==> config.mk <==
export PLATFORM = ihp-sg13g2
export DESIGN_NAME = matmul_tile_sequencer
export DESIGN_NICKNAME = d
export VERILOG_FILES = /design/src/rtl/matmul_tile_sequencer_pkg.sv /design/src/rtl/matmul_tile_sequencer.sv
export SDC_FILE = /design/constraint.sdc
export NUM_CORES = 1
export LEC_CHECK = 0
export BUFFER_PORTS_ARGS = -buffer_cell sg13g2_buf_2
export CAP_MARGIN = 0
export CORE_UTILIZATION = 35
export DETAILED_ROUTE_END_ITERATION = 16
export GPL_TIMING_DRIVEN = 1
export PLACE_DENSITY = 0.55
export SLEW_MARGIN = 20
export SYNTH_ARGS = -nofsm -noshare
export SYNTH_HDL_FRONTEND = slang
export SYNTH_SLANG_ARGS = --single-unit
==> constraint.sdc <==
create_clock -name clk -period 2 [get_ports clk]
set_input_delay 0.3 -clock clk [delete_from_list [all_inputs] [get_ports clk]]
set_output_delay 0.3 -clock clk [all_outputs]
set_load 0.05 [all_outputs]
==> src/rtl/matmul_tile_sequencer_pkg.sv <==
// Shared definitions for the matmul tile sequencer: FSM states, ALU opcodes and tile geometry.
package matmul_tile_sequencer_pkg;

    typedef enum logic [2:0] {
        StIdle,
        StFetch,
        StIssue,
        StWait,
        StStore,
        StDone
    } state_e;

    localparam logic [15:0] INSTR_NOP    = 16'd0;
    localparam logic [15:0] INSTR_MATMUL = 16'd1;

    localparam int unsigned WORDS_PER_TILE = 8;
    localparam int unsigned RES_PER_TILE   = 4;

endpackage

==> src/rtl/matmul_tile_sequencer.sv <==
// Feeds 2x2 operand tiles from weight memory to the ALU, pulses matmul, and writes
// the four products to result memory, for NUM_TILES tiles per start.
module matmul_tile_sequencer
    import matmul_tile_sequencer_pkg::*;
#(
    parameter int unsigned NUM_TILES  = 8,
    parameter int unsigned DW         = 32,
    parameter int unsigned SRC_AW     = 6,
    parameter int unsigned RES_AW     = 5,
    parameter int unsigned RESULT_LAT = 1
) (
    input  logic                         clk,
    input  logic                         rst_n,
    input  logic                         start,
    output logic                         busy,
    output logic                         done,
    output logic                         src_rd_en,
    output logic [SRC_AW-1:0]            src_rd_addr,
    input  logic [DW-1:0]                src_rd_data,
    output logic [15:0]                  ID_instr,
    output logic [DW-1:0]                matrixA_11,
    output logic [DW-1:0]                matrixA_12,
    output logic [DW-1:0]                matrixA_21,
    output logic [DW-1:0]                matrixA_22,
    output logic [DW-1:0]                matrixB_11,
    output logic [DW-1:0]                matrixB_12,
    output logic [DW-1:0]                matrixB_21,
    output logic [DW-1:0]                matrixB_22,
    input  logic [DW-1:0]                matrixp00,
    input  logic [DW-1:0]                matrixp01,
    input  logic [DW-1:0]                matrixp10,
    input  logic [DW-1:0]                matrixp11,
    output logic                         res_wr_en,
    output logic [RES_AW-1:0]            res_wr_addr,
    output logic [DW-1:0]                res_wr_data,
    output logic [$clog2(NUM_TILES):0]   tile_idx
);

    localparam int unsigned TW = $clog2(NUM_TILES) + 1;
    localparam int unsigned CW = $clog2(RESULT_LAT + WORDS_PER_TILE + 1);
    localparam logic [CW-1:0] FETCH_LAST = CW'(WORDS_PER_TILE);
    localparam logic [CW-1:0] WAIT_LAST  = CW'(RESULT_LAT - 1);
    localparam logic [CW-1:0] STORE_LAST = CW'(RES_PER_TILE - 1);

    state_e          state_q, state_d;
    logic [CW-1:0]   cnt_q, cnt_d;
    logic [TW-1:0]   tile_q, tile_d;
    logic [DW-1:0]   opnd_q [WORDS_PER_TILE];
    logic [DW-1:0]   snap_q [RES_PER_TILE];
    logic [2:0]      opnd_idx;
    logic            last_tile;

    // Read data lags the strobe by one cycle, so count f lands in operand slot f-1.
    assign opnd_idx  = 3'(cnt_q - CW'(1));
    assign last_tile = (tile_q == TW'(NUM_TILES - 1));

    always_comb begin
        state_d     = state_q;
        cnt_d       = cnt_q;
        tile_d      = tile_q;
        busy        = (state_q != StIdle);
        done        = 1'b0;
        src_rd_en   = 1'b0;
        src_rd_addr = '0;
        ID_instr    = INSTR_NOP;
        res_wr_en   = 1'b0;
        res_wr_addr = '0;
        res_wr_data = '0;

        unique case (state_q)
            StIdle: begin
                if (start) begin
                    state_d = StFetch;
                    cnt_d   = '0;
                    tile_d  = '0;
                end
            end
            StFetch: begin
                if (cnt_q != FETCH_LAST) begin
                    src_rd_en   = 1'b1;
                    src_rd_addr = SRC_AW'(tile_q) * SRC_AW'(WORDS_PER_TILE) + SRC_AW'(cnt_q);
                    cnt_d       = cnt_q + CW'(1);
                end else begin
                    state_d = StIssue;
                    cnt_d   = '0;
                end
            end
            StIssue: begin
                ID_instr = INSTR_MATMUL;
                state_d  = StWait;
                cnt_d    = '0;
            end
            StWait: begin
                if (cnt_q == WAIT_LAST) begin
                    state_d = StStore;
                    cnt_d   = '0;
                end else begin
                    cnt_d = cnt_q + CW'(1);
                end
            end
            StStore: begin
                res_wr_en   = 1'b1;
                res_wr_addr = RES_AW'(tile_q) * RES_AW'(RES_PER_TILE) + RES_AW'(cnt_q);
                res_wr_data = snap_q[cnt_q[1:0]];
                if (cnt_q == STORE_LAST) begin
                    cnt_d   = '0;
                    tile_d  = tile_q + TW'(1);
                    state_d = last_tile ? StDone : StFetch;
                end else begin
                    cnt_d = cnt_q + CW'(1);
                end
            end
            StDone: begin
                done    = 1'b1;
                state_d = StIdle;
            end
            default: state_d = StIdle;
        endcase
    end

    always_ff @(posedge clk or negedge rst_n) begin
        if (!rst_n) begin
            state_q <= StIdle;
            cnt_q   <= '0;
            tile_q  <= '0;
            for (int i = 0; i < WORDS_PER_TILE; i++) opnd_q[i] <= '0;
            for (int i = 0; i < RES_PER_TILE; i++) snap_q[i] <= '0;
        end else begin
            state_q <= state_d;
            cnt_q   <= cnt_d;
            tile_q  <= tile_d;
            if (state_q == StFetch && cnt_q != '0) begin
                opnd_q[opnd_idx] <= src_rd_data;
            end
            if (state_q == StWait && cnt_q == WAIT_LAST) begin
                snap_q[0] <= matrixp00;
                snap_q[1] <= matrixp01;
                snap_q[2] <= matrixp10;
                snap_q[3] <= matrixp11;
            end
        end
    end

    assign tile_idx   = tile_q;
    assign matrixA_11 = opnd_q[0];
    assign matrixA_12 = opnd_q[1];
    assign matrixA_21 = opnd_q[2];
    assign matrixA_22 = opnd_q[3];
    assign matrixB_11 = opnd_q[4];
    assign matrixB_12 = opnd_q[5];
    assign matrixB_21 = opnd_q[6];
    assign matrixB_22 = opnd_q[7];

endmodule

==> results of run 1 <==
## power by group through the flow
stage | Sequential [mW] | Clock (mW) | Combinational (mW)
after floorplan | 11.4 | 0 | 0.283
after global placement | 11.0 | 0 | 1.22
after detailed placement | 11.0 | 0 | 1.23
after CTS | 11.0 | 7.22 | 1.23
after global routing | 11.0 | 7.51 | 1.29
final | 10.9 | 7.17 | 1.22
## cell type report
type | count | area [um2] | area share, %
clock buffers | 66 | 2994 | 7.941
inverters | 5 | 30.84 | 0.08181
multi-input cells | 564 | 9611 | 25.49
flip-flops and latches | 395 | 19350 | 51.33
tie cells | 15 | 108.9 | 0.2888
repair buffers | 638 | 5607 | 14.87
## layout by cell type, fill, tap and decap left out, types with 2 or more instances in the layout
cell	synthesis	layout
nand2b_1	9	9
nor2b_1	7	7
nor3_1	2	2
and2_1	46	46
inv_1	3	3
nand2_1	6	5
a21o_1	4	4
dfrbpq_1	395	395
buf_8	6	3
or2_1	2	2
mux4_1	32	32
buf_4	24	4
xnor2_1	4	4
buf_2	23	495
nor2_1	15	15
nand2_2	4	5
o21ai_1	13	13
inv_2	2	2
nand3_1	10	10
mux2_1	387	387
nand4_1	3	3
a21oi_1	8	8
a22oi_1	5	5
buf_1	63	136
tielo	1	15
nor3_2	2	2
buf_16	3	66
## sequential cells by signal (all words and copies together), names as in the netlist
signal,flops
cnt_q,4
state_q,3
matrixA_21,32
matrixA_22,32
matrixB_22,32
matrixA_12,32
matrixB_11,32
tile_idx,4
matrixB_21,32
matrixB_12,32
matrixA_11,32
snap_q,128
## final timing paths
kind	cells after the start	end	slack, ns
min in group asynchronous	1	matrixB_11[20]	0.33
worst max register to register	6	matrixB_11[9]	0.21
worst min register to register	1	snap_q[110]	0.31
max in group asynchronous	4	matrixB_11[24]	1.02
worst min-delay path	2	snap_q[101]	0.21
worst max-delay path	6	src_rd_en	0.19
## cells by family (layout without fill, tap and decap cells)
logic type,count (synthesis),count (layout),synth area share (%)
AO/OA/AOI/OAI,31,31,1.024
XOR/XNOR,4,4,0.1917
buffers and inverters,124,709,4.367
flip-flops,395,395,63.89
multiplexers,419,419,27.21
other,1,15,0.02396
AND/OR/NAND/NOR,110,110,3.295
## cell usage after synthesis, drive strengths merged, types with 5 or more instances
master	number
buf	119
nand2	10
nand2b	9
nor2b	7
o21ai	13
mux4	32
nor2	16
and2	46
dfrbpq	395
inv	5
a21oi	8
mux2	387
nand3	10
a22oi	5
## critical path, stage by stage (launching register included)
cell and delay (ns):
dfrbpq_1 0.18, buf_1 0.16, nand2b_1 0.12, nor2_1 0.28, buf_1 0.16, and2_1 0.15
buf_2 0.18
## layer usage
layer | vias to the layer above | global-route usage (%)
Metal5 | - | 0
Metal4 | 0 | 0.07047
Metal3 | 63 | 15.84
Metal2 | 4914 | 17.86
Metal1 | 5333 | -
## through the flow
stage          cell area, um2  power [mW]  std cells
2_1_floorplan           30390       11.67       1098
3_3_place_gp            34700       12.24       1617
3_5_place_dp            34700       12.24       1617
4_1_cts                 37690       19.40       1683
5_1_grt                 37700       19.77       1683
6_report                37700       19.34       1683
## timing repair
item | CTS | global route
setup buffers | 0 | 0
gates cloned | 0 | 0
hold buffers | 0 | 0
resized for setup | 1 | 3
setup endpoints to repair | 13 | 21
endpoints found under the hold margin | 0 | 0
==> results_dict.tcl, run 1 <==
set metrics [dict create \
    finalCritPeriodShare_pct 90.42 \
    arrival_ns 1.51 \
    cts_buffers 59 \
    vias 10310 \
    vias_per_cell 6.126 \
    max-cap-violations 0 \
    cp.required_ns 1.70 \
    ir_worst_vdd_mv 8.006 \
    min_from "matrixp00[5]" \
    combPwrFrac_pct 6.3 \
    die_area_mm2 0.1084 \
    cp-startpoint "state_q[0]" \
    drt-metal2-wl_mm 34.02 \
    initial_core_util_pct 35.42 \
    synth_ff_type "dfrbpq_1" \
    yosysTopAreaCellShare_pct 63.89 \
    wl_metal4_um 643 \
    finalHoldViolations 0 \
    skew_ns 0.004319 \
    worstPathMaxFanout 8 \
    rsz0062_at_grt "no" \
    num_rows 77 \
    setup_viol 0 \
    cts_root_buffer "buf_16" \
    fmax_ghz 0.5530 \
    slew_violations 0 \
    synth_cells 1084 \
    final_nets 1841 \
    highest_layer "Metal4" \
    ctsLongestPathBuffers 3 \
    syn_area_per_cell_um2 27.94 \
    holdWs_ns 0.2082 \
    io_pins 486 \
    syn_area_mm2 0.03029 \
    htreeDepth 3 \
    antenna_found_initial 0 \
    postLayoutCoreUtil_pct 44.09 \
    period_minus_slack_ns 1.808 \
    grt_start_max_net_pins 9 \
    post-place-ws_ns 0.2068 \
    synth_seq_area_share_pct 63.89 \
    tightest_slew_ns 0.4928 \
    die-height_um 329.2 \
    post_drt_wl_per_cell_um 42.96 \
    power.internal_mw 16.01 \
    cp-end-kind "output port" \
    grt.overflow.total 0 \
    wl_metal3_mm 37.63 \
    hold_class "in -> reg" \
    p_leak_nw 3314 \
    dieWidth_um 329.2 \
    yosysUniqueCellTypes 32 \
    seq_power_share_pct 56.6 \
    grtUsageTotal_pct 8.427 \
    ant_nets 0 \
    sw_frac_of_total_pct 17.16 \
    fin_ws_ns 0.1917 \
    globalplace.congestion 0.5803 \
    yosys_warnings 1 \
    ys_seq_elements 395 \
    outcome "completed" \
    fillers 4779 \
    grt_pass1_wl_mm 101.5 \
    drt_iter0_markers 377 \
    drt_wl_total_mm 72.30 \
    synth.largest_area_cell "dfrbpq_1" \
    drt-pass1-iter-count 4 \
    hpwl_mm 57.32 \
    drc 0 \
    critPathLaunchType "register" \
    grt_pass1_vias 11850 \
    taps 0 \
    clock_sinks 395 \
    clkLatencyLatePin_ns 0.28 \
    cts_tree "built" \
    placeableCoreArea_mm2 0.08550 \
    drv_fanout 0 \
    final_layout_size_suffix_gt1_share_pct 34.34 \
    io_buffers 470 \
    tns_ns 0 \
    syn_to_final_growth_pct 24.48 \
    timing.slew.headroom_pct 80.35 \
    p_switching_mw 3.318 \
    rr_startpoint "state_q[0]" \
    power_per_cell_area_mw_per_mm2 512.9 \
    diodes 0 \
    pwr-share-clk_pct 37.1 \
    synth.area.top_cells "dfrbpq_1 64%, mux2_1 23%, mux4_1 4.0%, buf_1 1.5%, and2_1 1.4%" \
    path_clk_slew_ns 0.03 \
    crit_type "reg -> out" \
]
Note: power is estimated with default switching activity, not from simulation.
==> inputs of run 2 (changes only) <==
- REMOVE_ABC_BUFFERS: default -> 1
==> results_dict.tcl, run 2 (synthesis results as in run 1) <==
set metrics [dict create \
    outcome "completed" \
    num_rows 77 \
    drt_wl_total_mm 74.80 \
    hpwl_mm 59.47 \
    taps 0 \
    power_per_cell_area_mw_per_mm2 512.4 \
    pwr-share-clk_pct 37.2 \
    regMostFlops "snap_q" \
    setup_viol 0 \
    tns_ns 0 \
    io_pins 486 \
    final_cells 1691 \
    dp.cells 1625 \
    drt-metal2-wl_mm 33.80 \
    cp-end-kind "output port" \
    seq_power_share_pct 56.5 \
    ant_nets 0 \
    rsz0062_at_grt "no" \
    post-cts-setup-buffers 0 \
    final_area_mm2 0.03781 \
    globalplace.congestion 0.5989 \
    final_nets 1849 \
    mostFrequentLayoutCell "buf_2" \
    wl_metal4_um 549 \
    sw_frac_of_total_pct 17.31 \
    diodes 0 \
    period_minus_slack_ns 1.857 \
    hold_class "in -> reg" \
    grt_pass1_wl_mm 105.2 \
    max-cap-violations 0 \
    timing.slew.headroom_pct 85.16 \
    grt.overflow.total 0 \
    drv_fanout 0 \
    dieWidth_um 329.2 \
    grt_pass1_vias 12060 \
    arrival_ns 1.56 \
    power.internal_mw 16.02 \
    htreeDepth 3 \
    cts_buffers 59 \
    ir_worst_vdd_mv 6.905 \
    largest_register_ffs 128 \
    clkLatencyLatePin_ns 0.28 \
    layout_common_cells "493 x buf_2, 395 x dfrbpq_1, 387 x mux2_1, 143 x buf_1, 67 x buf_16" \
    path_cells "buf_1 > buf_2 > mux4_1 > and2_1 > buf_2" \
    ctsLongestPathBuffers 3 \
    postLayoutCoreUtil_pct 44.22 \
    finalHoldViolations 0 \
    cts_root_buffer "buf_16" \
    p_switching_mw 3.354 \
    crit_top_cell "buf_2" \
    clock_sinks 395 \
    max_stage_delay_ns 0.28 \
    p_leak_nw 3303 \
    combPwrFrac_pct 6.3 \
    placeableCoreArea_mm2 0.08550 \
    fmax_ghz 0.5384 \
    cp_slowest_cell "buf_2" \
    skew_ns 0.007319 \
    cts_tree "built" \
    worstPathMaxFanout 8 \
    final_layout_size_suffix_gt1_share_pct 34.24 \
    drt_iter0_markers 395 \
    critPathLaunchType "register" \
    antenna_found_initial 0 \
    path_clk_slew_ns 0.03 \
    holdWs_ns 0.2079 \
    die_area_mm2 0.1084 \
    grt_start_max_net_pins 9 \
    initial_core_util_pct 35.42 \
    post_drt_wl_per_cell_um 44.24 \
    slew_violations 0 \
    placed_area_mm2 0.03481 \
    wl_metal3_mm 40.45 \
    tightest_slew_ns 0.3720 \
    io_buffers 470 \
    vias_per_cell 6.147 \
    drc 0 \
    drt-pass1-iter-count 6 \
    cp.required_ns 1.70 \
    vias 10390 \
    crit_type "reg -> out" \
    die-height_um 329.2 \
    syn_to_final_growth_pct 24.83 \
    finalCritPeriodShare_pct 92.86 \
    grtUsageTotal_pct 8.759 \
]
run 2: layout make-up:
| cell class | count | area [um2] |
|---|---|---|
| fill | 4809 | 47690 |
| sequential | 395 | 19350 |
| multi-input combinational | 564 | 9611 |
| timing repair buffer | 646 | 5714 |
| clock buffer | 66 | 2994 |
| tie | 15 | 108.9 |
| inverter | 5 | 30.84 |
run 2: critical path: cells and delay by family, from the launching register on:
kind | cells | cell delay [ns]
multiplexers | 1 | 0.28
buffers and inverters | 3 | 0.65
AND/OR/NAND/NOR | 1 | 0.09
flip-flops | 1 | 0.24
run 2: worst paths after layout:
check	slack [ns]	cells after the start	from	endpoint
hold reg to reg	0.31	1	matrixB_22[1]	matrixB_22[1]
hold / removal	0.21	2	matrixp00[28]	snap_q[124]
setup reg to reg	0.43	7	state_q[0]	matrixA_22[30]
max in group asynchronous	0.89	4	rst_n	snap_q[71]
min in group asynchronous	0.51	2	rst_n	snap_q[120]
setup / recovery	0.14	5	cnt_q[0]	res_wr_data[9]
run 2: through the flow:
step                      power, mW  setup WS (ns)
after floorplan               11.63         -4.930
final                         19.37         0.1427
after detailed placement      12.25         0.3869
after CTS                     19.44        0.02861
after global placement        12.25         0.4015
after global routing          19.82       0.009399
run 2: power by group through the flow:
stage          clock (mW)  sequential (mW)  combinational (mW)
2_1_floorplan           0             11.4               0.241
3_3_place_gp            0             11.0                1.23
3_5_place_dp            0             11.0                1.23
4_1_cts              7.25             11.0                1.24
5_1_grt              7.54             11.0                1.30
6_report             7.20             10.9                1.23
run 2: routing by layer:
| metal | part of all wire, % | vias to the layer above | global-route usage [%] |
|---|---|---|---|
| Metal5 | 0 | - | 0 |
| Metal4 | 0.73 | 0 | 0 |
| Metal3 | 54 | 72 | 17.00 |
| Metal2 | 45 | 4975 | 17.97 |
| Metal1 | - | 5347 | - |
run 2: repair_timing:
action	4_1_cts	5_1_grt
setup endpoints to repair	0	32
hold buffers	0	0
gates resized for setup	0	3
hold endpoints to repair	0	0
==> inputs of run 3 (changes only) <==
- ABC_AREA: default -> 1
- PLACE_DENSITY: 0.55 -> 0.54
==> results_dict.tcl, run 3 <==
set metrics [dict create \
    taps 0 \
    diodes 0 \
    drt_wl_total_mm 81.93 \
    path_clk_slew_ns 0.02 \
    fmax_ghz 0.5474 \
    yosysTopAreaCellShare_pct 62.34 \
    yosys_warnings 1 \
    grtUsageTotal_pct 9.424 \
    yosys.cell_count.top_type "nand2_1" \
    wl_metal4_um 519 \
    critPathLaunchType "register" \
    mostFrequentLayoutCell "buf_2" \
    globalplace.congestion 0.6134 \
    post-cts-setup-buffers 0 \
    drc 0 \
    layout_common_cells "489 x buf_2, 402 x nand2_1, 395 x dfrbpq_1, 260 x o21ai_1, 224 x buf_1" \
    cts_root_buffer "buf_16" \
    postLayoutCoreUtil_pct 44.35 \
    placeableCoreArea_mm2 0.08760 \
    grt.overflow.total 0 \
    synth.largest_area_cell "dfrbpq_1" \
    synth_ff_type "dfrbpq_1" \
    cp-end-kind "output port" \
    timing.slew.headroom_pct 80.83 \
    critical_path_buf_inv_count 5 \
    final_layout_size_suffix_gt1_share_pct 25.06 \
    grt_pass1_vias 14790 \
    syn_area_mm2 0.03104 \
    ys_seq_elements 395 \
    period_minus_slack_ns 1.827 \
    hold_class "in -> reg" \
    regMostFlops "snap_q" \
    cp_slowest_cell "dfrbpq_1" \
    slew_violations 0 \
    holdWs_ns 0.1836 \
    synth.area.top_cells "dfrbpq_1 62%, nand2_1 9.4%, o21ai_1 7.6%, mux2_1 5.6%, nand3_1 3.0%" \
    syn_area_per_cell_um2 18.81 \
    ir_worst_vdd_mv 16.44 \
    ys_top_cells_by_count "402 x nand2_1, 395 x dfrbpq_1, 260 x o21ai_1" \
    synth_cells 1650 \
    ant_nets 0 \
    post_cts_resized 1 \
    p_leak_nw 3302 \
    holdBufCountCts 0 \
    initial_core_util_pct 35.43 \
    final_nets 2488 \
    io_buffers 470 \
    clock_sinks 395 \
    crit_type "reg -> out" \
    max_stage_delay_ns 0.25 \
    power.total_mw 36.47 \
    post-place-ws_ns 0.2979 \
    syn_to_final_growth_pct 25.18 \
    skew_ns 0.006005 \
    cts_tree "built" \
    hpwl_mm 66.54 \
    synth_seq_area_share_pct 62.34 \
    drt_iter0_markers 650 \
    yosysUniqueCellTypes 24 \
    tightest_slew_ns 0.4808 \
    cts_buffers 59 \
    dieWidth_um 332.8 \
    vias_per_cell 5.861 \
    setup_viol 0 \
    clkLatencyLatePin_ns 0.29 \
    power_per_cell_area_mw_per_mm2 938.5 \
    finalCritPeriodShare_pct 91.34 \
    outcome "completed" \
    htreeDepth 3 \
    fillers 5273 \
    antenna_found_initial 0 \
    die-height_um 332.8 \
    worstPathMaxFanout 8 \
    path_delay_family "buffers and inverters" \
    drt-pass1-iter-count 4 \
    grt_start_max_net_pins 9 \
    fin_ws_ns 0.1733 \
    max-cap-violations 0 \
    io_pins 486 \
    path_cells "inv_2 > buf_8 > buf_1 > buf_1 > a21oi_1 > o21ai_1 > a21oi_1 > buf_2" \
    cp.required_ns 1.70 \
    post_drt_wl_per_cell_um 35.16 \
    ctsLongestPathBuffers 3 \
    vias 13660 \
    finalHoldViolations 0 \
    drt-metal2-wl_mm 38.97 \
    arrival_ns 1.53 \
    wl_metal3_mm 42.45 \
    num_rows 78 \
    largest_register_ffs 128 \
    die_area_mm2 0.1108 \
    grt_pass1_wl_mm 118.9 \
    drv_fanout 0 \
    rsz0062_at_grt "no" \
]
-- run 3: cell count changes after synthesis, sizes merged, moves of 9 or more --
cell	change
mux4	-32
nand2	+395
a21oi	+59
mux2	-291
nand2b	+56
and2	-46
inv	+78
o21ai	+247
buf	+9
nand3	+92
nor2	+15
-- run 3: per-stage QoR --
stage	instance area (um2)	TNS, ns	std cells
floorplan	29510	-643.23	1536
global placement	35840	0	2262
detailed placement	35850	0	2264
CTS	38850	0	2330
global route	38860	0	2330
finish	38860	0	2330
-- run 3: cell families after synthesis --
kind of cell | synth area share (%)
AOI/OAI and AO/OA | 9.557
and+or+nand+nor | 15.65
other | 0.02338
muxes | 5.611
DFF | 62.34
buffers and inverters | 6.722
xor gates and xnor gates | 0.09352
-- run 3: area by class of cell --
type,count,area (um2),area share (%)
sequential,395,19350,49.80
multi-input combinational,1043,9596,24.70
timing repair buffer,728,6343,16.32
clock buffer,66,2994,7.705
inverter,83,462.7,1.191
tie,15,108.9,0.2802
-- run 3: worst paths after layout --
kind	start	endpoint	slack, ns	depth (start not counted)
setup / recovery	cnt_q[0]	res_wr_data[17]	0.17	8
hold / removal	matrixp10[21]	snap_q[53]	0.18	3
setup reg to reg	state_q[0]	matrixA_22[20]	0.34	8
hold reg to reg	matrixB_12[29]	matrixB_12[29]	0.29	2
max in group asynchronous	rst_n	matrixB_21[2]	1.07	5
min in group asynchronous	rst_n	matrixA_11[29]	0.45	3
-- run 3: layer usage --
metal | vias to the layer above | global-route usage (%) | share of wire [%]
Metal5 | - | 0 | 0
Metal2 | 6458 | 20.33 | 48
Metal1 | 7093 | - | -
Metal3 | 106 | 17.50 | 52
Metal4 | 0 | 0 | 0.63
-- run 3: worst min-delay path, delay by kind of cell --
family / cells / cell delay (ns)
buffers and inverters: 1 / 0.06
AND/OR/NAND/NOR: 1 / 0.04
AO/OA/AOI/OAI: 1 / 0.04
-- run 3: report_power, final --
part,total [mW],switching [mW],internal [mW]
Sequential,17.4,1.55,15.9
Combinational,11.8,8.07,3.76
Clock,7.20,2.41,4.79
Total,36.5,12.0,24.4
